--- src/rtl/tx_id_pkg.sv ---
// rtl/tx_id_pkg.sv - shared constants and state type for the TX_ID frame loader
package tx_id_pkg;

    localparam int MAX_TX_ID   = 4;
    localparam int HASH_BYTES  = 32;
    localparam int TX_ID_BUS_W = 1024;

    typedef enum logic {
        IDLE = 1'b0,
        LOAD = 1'b1
    } state_t;

endpackage

--- src/rtl/tx_id_loader.sv ---
// rtl/tx_id_loader.sv - assembles a count byte plus N*32 hash bytes into a packed TX_ID bus
// Optional mid-frame idle timeout is enabled by defining TX_ID_LOADER_TIMEOUT_EN.
module tx_id_loader
    import tx_id_pkg::*;
#(
    parameter int TIMEOUT_CYCLES = 100000
) (
    input  logic                   clk,
    input  logic                   reset_n,
    input  logic [7:0]             rx_byte,
    input  logic                   rx_byte_valid,
    output logic [TX_ID_BUS_W-1:0] TX_ID_input,
    output logic [7:0]             total_TX_ID,
    output logic                   TX_ID_valid,
    output logic                   busy,
    output logic                   frame_error
);

    state_t                 state, state_next;
    logic [TX_ID_BUS_W-1:0] shift_reg;
    logic [TX_ID_BUS_W-1:0] shifted;
    logic [7:0]             byte_cnt;
    logic [2:0]             n_reg;
    logic                   count_ok;
    logic                   start, shift_en, done, reject, abort;
    logic                   timeout_hit;

    if (TIMEOUT_CYCLES < 1) begin : g_bad_timeout
        $error("TIMEOUT_CYCLES must be at least 1");
    end

`ifdef TX_ID_LOADER_TIMEOUT_EN
    localparam int TW = (TIMEOUT_CYCLES > 1) ? $clog2(TIMEOUT_CYCLES) : 1;
    logic [TW-1:0] idle_timer;

    // Cleared by any strobe, so only consecutive strobe-free LOAD cycles count.
    always_ff @(posedge clk or negedge reset_n) begin
        if (!reset_n) begin
            idle_timer <= '0;
        end else if (start || shift_en) begin
            idle_timer <= '0;
        end else if (state == LOAD) begin
            idle_timer <= idle_timer + 1'b1;
        end
    end

    assign timeout_hit = (state == LOAD) && (idle_timer == TW'(TIMEOUT_CYCLES - 1));
`else
    assign timeout_hit = 1'b0;
`endif

    assign count_ok = (rx_byte != 8'd0) && (rx_byte <= 8'(MAX_TX_ID));
    assign shifted  = {shift_reg[TX_ID_BUS_W-9:0], rx_byte};
    assign busy     = (state == LOAD);

    always_ff @(posedge clk or negedge reset_n) begin
        if (!reset_n) begin
            state <= IDLE;
        end else begin
            state <= state_next;
        end
    end

    // A strobe always takes priority over a coincident timeout.
    always_comb begin
        state_next = state;
        start      = 1'b0;
        shift_en   = 1'b0;
        done       = 1'b0;
        reject     = 1'b0;
        abort      = 1'b0;
        case (state)
            IDLE: begin
                if (rx_byte_valid) begin
                    if (count_ok) begin
                        start      = 1'b1;
                        state_next = LOAD;
                    end else begin
                        reject = 1'b1;
                    end
                end
            end
            LOAD: begin
                if (rx_byte_valid) begin
                    shift_en = 1'b1;
                    if (byte_cnt == 8'd1) begin
                        done       = 1'b1;
                        state_next = IDLE;
                    end
                end else if (timeout_hit) begin
                    abort      = 1'b1;
                    state_next = IDLE;
                end
            end
            default: state_next = IDLE;
        endcase
    end

    always_ff @(posedge clk or negedge reset_n) begin
        if (!reset_n) begin
            shift_reg   <= '0;
            byte_cnt    <= '0;
            n_reg       <= '0;
            TX_ID_input <= '0;
            total_TX_ID <= '0;
            TX_ID_valid <= 1'b0;
            frame_error <= 1'b0;
        end else begin
            TX_ID_valid <= done;
            frame_error <= reject | abort;
            if (start) begin
                shift_reg <= '0;
                byte_cnt  <= {rx_byte[2:0], 5'b00000};
                n_reg     <= rx_byte[2:0];
            end else if (shift_en) begin
                shift_reg <= shifted;
                byte_cnt  <= byte_cnt - 8'd1;
            end
            if (done) begin
                TX_ID_input <= shifted;
                total_TX_ID <= {5'b00000, n_reg};
            end
        end
    end

endmodule
--- config.mk ---
export PLATFORM = ihp-sg13g2
export DESIGN_NAME = tx_id_loader
export DESIGN_NICKNAME = d
export VERILOG_FILES = /design/src/rtl/tx_id_pkg.sv /design/src/rtl/tx_id_loader.sv
export SDC_FILE = /design/constraint.sdc
export NUM_CORES = 2
export LEC_CHECK = 0
export ABC_CLOCK_PERIOD_IN_PS = 2000
export BUFFER_PORTS_ARGS = -buffer_cell sg13g2_buf_2
export CAP_MARGIN = 10
export CORE_ASPECT_RATIO = 0.8
export CORE_MARGIN = 20
export CORE_UTILIZATION = 55
export CTS_BUF_LIST = sg13g2_buf_16
export DETAILED_ROUTE_END_ITERATION = 10
export GPL_TIMING_DRIVEN = 0
export PLACE_DENSITY_LB_ADDON = 0.08
export SLEW_MARGIN = 20
export SYNTH_ARGS = -nofsm -noshare
export SYNTH_HDL_FRONTEND = slang
export SYNTH_SLANG_ARGS = --single-unit
--- constraint.sdc ---
create_clock -name clk -period 2 [get_ports clk]
set_clock_uncertainty 0.2 [all_clocks]
set_input_delay 0.4 -clock clk [delete_from_list [all_inputs] [get_ports clk]]
set_output_delay 0.4 -clock clk [all_outputs]
set_load 0.01 [all_outputs]
Word level (Yosys, flattened, before mapping) --
Cells that the tools add are included.
Storage, ports and cells: flip-flop bits (word level) 2057, input bits 11, output and inout port bits 1035
Cells by class: add/sub/neg operators 1, $lt $le $gt $ge 1, equal/unequal tests 1, multiplexer cells 18, bitwise operators 1, reduce and logical (&&, ||, !) cells 3
Operator list (number):
- 1016-bit two-way mux | 2
- 8-bit two-way mux | 2
- 1-bit two-way mux | 13
- 8-bit by 1-bit == test with 1-bit output (second input constant) | 1
- 8-bit by 3-bit <= comparator with 1-bit output (second input constant) | 1
- 8-bit nonzero test | 1
- 8-bit by 1-bit subtractor with 8-bit output (second input constant) | 1
- 1-bit case mux with 2 select lines | 1
- 2-bit nonzero test | 1
- 1-bit logical AND | 1
- 1-bit inverter | 1

Depth between registers and ports, before layout --
depth after elaboration 6, depth in mapped cells 11, gate-level depth less buffers 5

Worst setup path after synthesis --
OpenSTA, ideal clock, no wires.
path type input to register, from input rx_byte[1], to register shift_reg[231], arrival 1.331 ns, data required time 1.682 ns, path slack 0.351 ns, stages on the path 11, cell sequence buf_4 o21ai_1 and4_1 buf_4 a21oi_2 buf_8 buf_16 buf_16 buf_16 a22oi_1 inv_1
Between the ends: cells in the longest elaborated chain, start to end 6, elaborated cells between the ends (all ways) 8, classes of those cells order compare: 1; mux: 4; reduce/logical: 3
RTL lines:
- start: declaration | RTL line tx_id_loader.sv:10 | input logic [7:0] rx_byte,
- 8-bit by 3-bit <= comparator with 1-bit output or 8-bit nonzero test (tied branches) | RTL line tx_id_loader.sv:52 | assign count_ok = (rx_byte != 8'd0) && (rx_byte <= 8'(MAX_TX_ID));
- 1-bit logical AND (*) | RTL line tx_id_loader.sv:52
- 1-bit two-way mux (*) | RTL line tx_id_loader.sv:75 | if (count_ok) begin
- 1-bit two-way mux (*) | RTL line tx_id_loader.sv:74 | if (rx_byte_valid) begin
- 1-bit two-way mux (*) | RTL line tx_id_loader.sv:72 | case (state)
- 1016-bit two-way mux or 2-bit nonzero test (tied branches)
- end signal: assignment | RTL line tx_id_loader.sv:116 | shift_reg <= shifted;
- end: declaration | RTL line tx_id_loader.sv:20 | logic [TX_ID_BUS_W-1:0] shift_reg;
Mark *: on every way between the ends. The rest lies on a longest branch, timed or not. A chain may end at the register's enable or synchronous reset.

Final worst setup path --
from input rx_byte[4], to register shift_reg[1009]
The elaborated chain is that of the path after synthesis.

==> key figures <==
Yosys
  – Average size of a mapped cell: ~27 sq um
  – Leading area contributor after synthesis: dfrbpq_1
  – Synth Warn #: 1
  – Post-synth top cells: 2,057 x dfrbpq_1, 1,038 x mux2_1, 1,017 x inv_1
  – Cell area after synthesis: around 150,000 sq um
  – Count of cell types in the netlist: 26
  – Mapped Cells: 5,545
  – Synthesized flop and latch total: 2,057
  – Sequential area share after synthesis: 68.2%
  – Count leader, synth: dfrbpq_1
  – Top cells by area, synth: dfrbpq_1 68%, mux2_1 13%, a22oi_1 7.4%
  – Ys flop type: dfrbpq_1
  – Synth top area share: about two thirds

Detailed routing
  – WL final: around 320 mm
  – DRC violations left: 0
  – DRT antenna net count: 0
  – Drt pass-1 iters: 5
  – Vias per inst: around 6.6
  – Vias: about 50,000
  – Routed wire length per instance: 42.6 um
  – Initial drt markers: 2,940

Clocking
  – Worst-path clk slew: 0.02 ns
  – Worst-Skew Late Latency: ~0.45 ns
  – CTS sink count: 2,057
  – CTS H-tree lvls: 6
  – Number of buffers created by CTS: 339
  – Clk root buf: buf_16
  – TritonCTS clock tree: built
  – CTS max path bufs: 4

Global route
  – Gr usage total: 12.9%
  – Global route total overflow: 0
  – First-pass GRT wire length: 461 mm
  – Initial antenna violation count: 1
  – Largest net degree at the start of global routing: 17
  – Vias in the first global route: around 54,000

Setup path
  – WP data arrival: 2.17 ns
  – Worst reg2reg setup slack: 0.10 ns
  – Reg-to-reg startpoint: byte_cnt[2]
  – Critical path, cell by cell: dlygate4sd3_1 -> buf_2 -> nor2_1 -> and4_1 -> buf_4 -> a21oi_2 -> buf_8 -> buf_16 -> buf_16 -> buf_2 -> buf_8 -> buf_1 -> a22oi_1 -> inv_1
  – CP endpoint kind: flop
  – Crit path to: shift_reg[1009]
  – CP Launch Point: rx_byte[4]
  – Critical path class: in2reg
  – CP max-delay cell: dlygate4sd3_1
  – R2R cell count: 10
  – CP max stage delay: approximately 0.38 ns
  – Worst EP required: 2.12 ns
  – Crit Path Max Fanout: 8
  – Worst R2R End: TX_ID_input[925]
  – Startpoint Class: input pin

Timing
  – Count of final setup violators: 11
  – Relative slew margins: 86.5%
  – WHS: about 0.11 ns
  – Slew Limit Fails: 0
  – Post-layout worst setup margin: -0.0450 ns
  – Worst-margin pin slew: 0.338 ns
  – Endpoints failing hold: 0
  – Setup TNS: -0.328 ns
  – Fin crit share: 102%
  – RSZ-0062 raised after global routing: false
  – Max-fanout violation count: 1
  – Post-layout minimum cycle time: roughly 2.0 ns
  – Max Clk Rate: 0.489 GHz

Placement
  – Placed Instances: 7,242
  – Final GP Congestion: 0.576
  – Post-DP HPWL: 253 mm
  – Port Buffers: just over 1,000

Power and ir drop
  – Pwr Density: 557 nW/um^2
  – Max VDD drop: about 12,000 uV
  – Leak: 7080 nW

Die
  – Core region area: between 200,000 and 300,000 sq um
  – # IOs: 1,046
  – Rows: 121
  – Tapcells: 0
  – Full die area: between 300,000 and 400,000 sq um
  – Die span in y: 504 um
  – Initial Util: 55.8%
  – Die W: 620 um

Run status
  – Status: finished, violations left
  – Failing checks: max-fanout violations, negative setup slack

Final layout
  – Fill count: 11,100
  – Layout cell share with drive strength beyond 1: about a quarter
  – Number of flip-flops under the largest register name: 1,024
  – Final layout net count: 7,602
  – P&R area growth vs syn: 20.4%
  – Diodes inserted: 0
  – Final Util: 67.2%
  – Final Non-Filler Cells: 7,597

Flow run
  – Max capacitance violation total: 0

Worst hold path
  – HP Class: reg2reg
==> through the flow <==
stage,area (sq um),power [mW],worst slack (ns)
after floorplan,148000,60.1,0.351
final,178000,99.2,-0.0450
after detailed placement,162000,62.0,-0.863
after global placement,157000,64.6,-25.07
after global routing,178000,101,0.000674
after CTS,178000,99.3,0.000806
==> report_power, final <==
group / internal [mW] / total [mW] / switching, mW
Sequential: 56.6 / 57.0 / 0.377
Clock: 25.2 / 37.6 / 12.4
Combinational: 2.05 / 4.67 / 2.62
Total: 83.8 / 99.2 / 15.4
==> final cells by class <==
cell class	count	area [sq um]	area share (%)
Tie cell	5	36.3	0.0204
Multi-Input combinational cell	2094	30300	17.0
Timing Repair Buffer	1701	14500	8.13
Buffer	376	11200	6.29
Clock buffer	346	15700	8.82
Sequential cell	2057	101000	56.6
Clock inverter	1	5.44	0.00306
Inverter	1017	5540	3.11
==> metal layers <==
layer   up-vias  global-route usage (%)  wire [um]
Metal1    24900                       -          -
Metal2    24700                    30.7     167000
Metal3      830                    21.3     148000
Metal4        2                   0.418       8470
Metal5        -                       0          4
==> worst max-delay path, delay by kind of cell <==
| kind | cells | cell delay [ns] |
|---|---|---|
| buf+inv | 10 | 1.34 |
| compound gates | 2 | 0.19 |
| simple gates | 2 | 0.23 |
==> kinds of logic (layout without fill, tap and decap cells) <==
kind of cell / count (synthesis) / in the layout / share of synthesized area [%]
other: 1 / 5 / 0.00491
muxes: 1038 / 1038 / 12.7
buffers and inverters: 1393 / 3441 / 11.3
DFF: 2057 / 2057 / 68.2
AOI/OAI and AO/OA: 1028 / 1028 / 7.54
and+or+nand+nor: 28 / 28 / 0.189
==> worst min-delay path by stage <==
stage / endpoint / depth (start not counted) / slack, ns / from
2_1_floorplan: byte_cnt[7] / 2 / 0.07 / byte_cnt[7]
3_3_place_gp: shift_reg[1014] / 2 / 0.09 / shift_reg[1014]
3_5_place_dp: shift_reg[1014] / 2 / 0.09 / shift_reg[1014]
4_1_cts: frame_error / 5 / 0.08 / rx_byte[7]
5_1_grt: frame_error / 5 / 0.1 / rx_byte[7]
6_report: shift_reg[1014] / 2 / 0.11 / shift_reg[1014]
==> cells in the final DEF (no fill, tap or decap) <==
cell | Yosys | layout
tielo | 1 | 5
mux2_1 | 1038 | 1038
nor2_1 | 2 | 2
a21oi_2 | 1 | 1
dlygate4sd3_1 | 0 | 9
dfrbpq_1 | 2057 | 2057
a21o_1 | 3 | 3
a22oi_1 | 1014 | 1014
o21ai_1 | 10 | 10
nor4_2 | 1 | 1
or4_1 | 1 | 1
and4_1 | 1 | 1
nand3b_1 | 1 | 1
buf_8 | 40 | 40
and2_1 | 3 | 3
nand2b_1 | 2 | 2
or3_1 | 2 | 2
buf_16 | 184 | 531
or2_1 | 2 | 2
nor2b_1 | 3 | 3
inv_1 | 1017 | 1018
buf_2 | 40 | 1140
buf_4 | 100 | 103
nor3_1 | 3 | 3
nor4_1 | 2 | 2
nand2_1 | 5 | 5
buf_1 | 12 | 600
==> repair_timing <==
item	in CTS	in global routing
gates cloned	0	0
endpoints found under the hold margin	26	0
setup endpoints to repair	453	545
hold buffers	9	0
setup buffers	0	1
resized for setup	35	35
(Power assumes the default switching activity.)
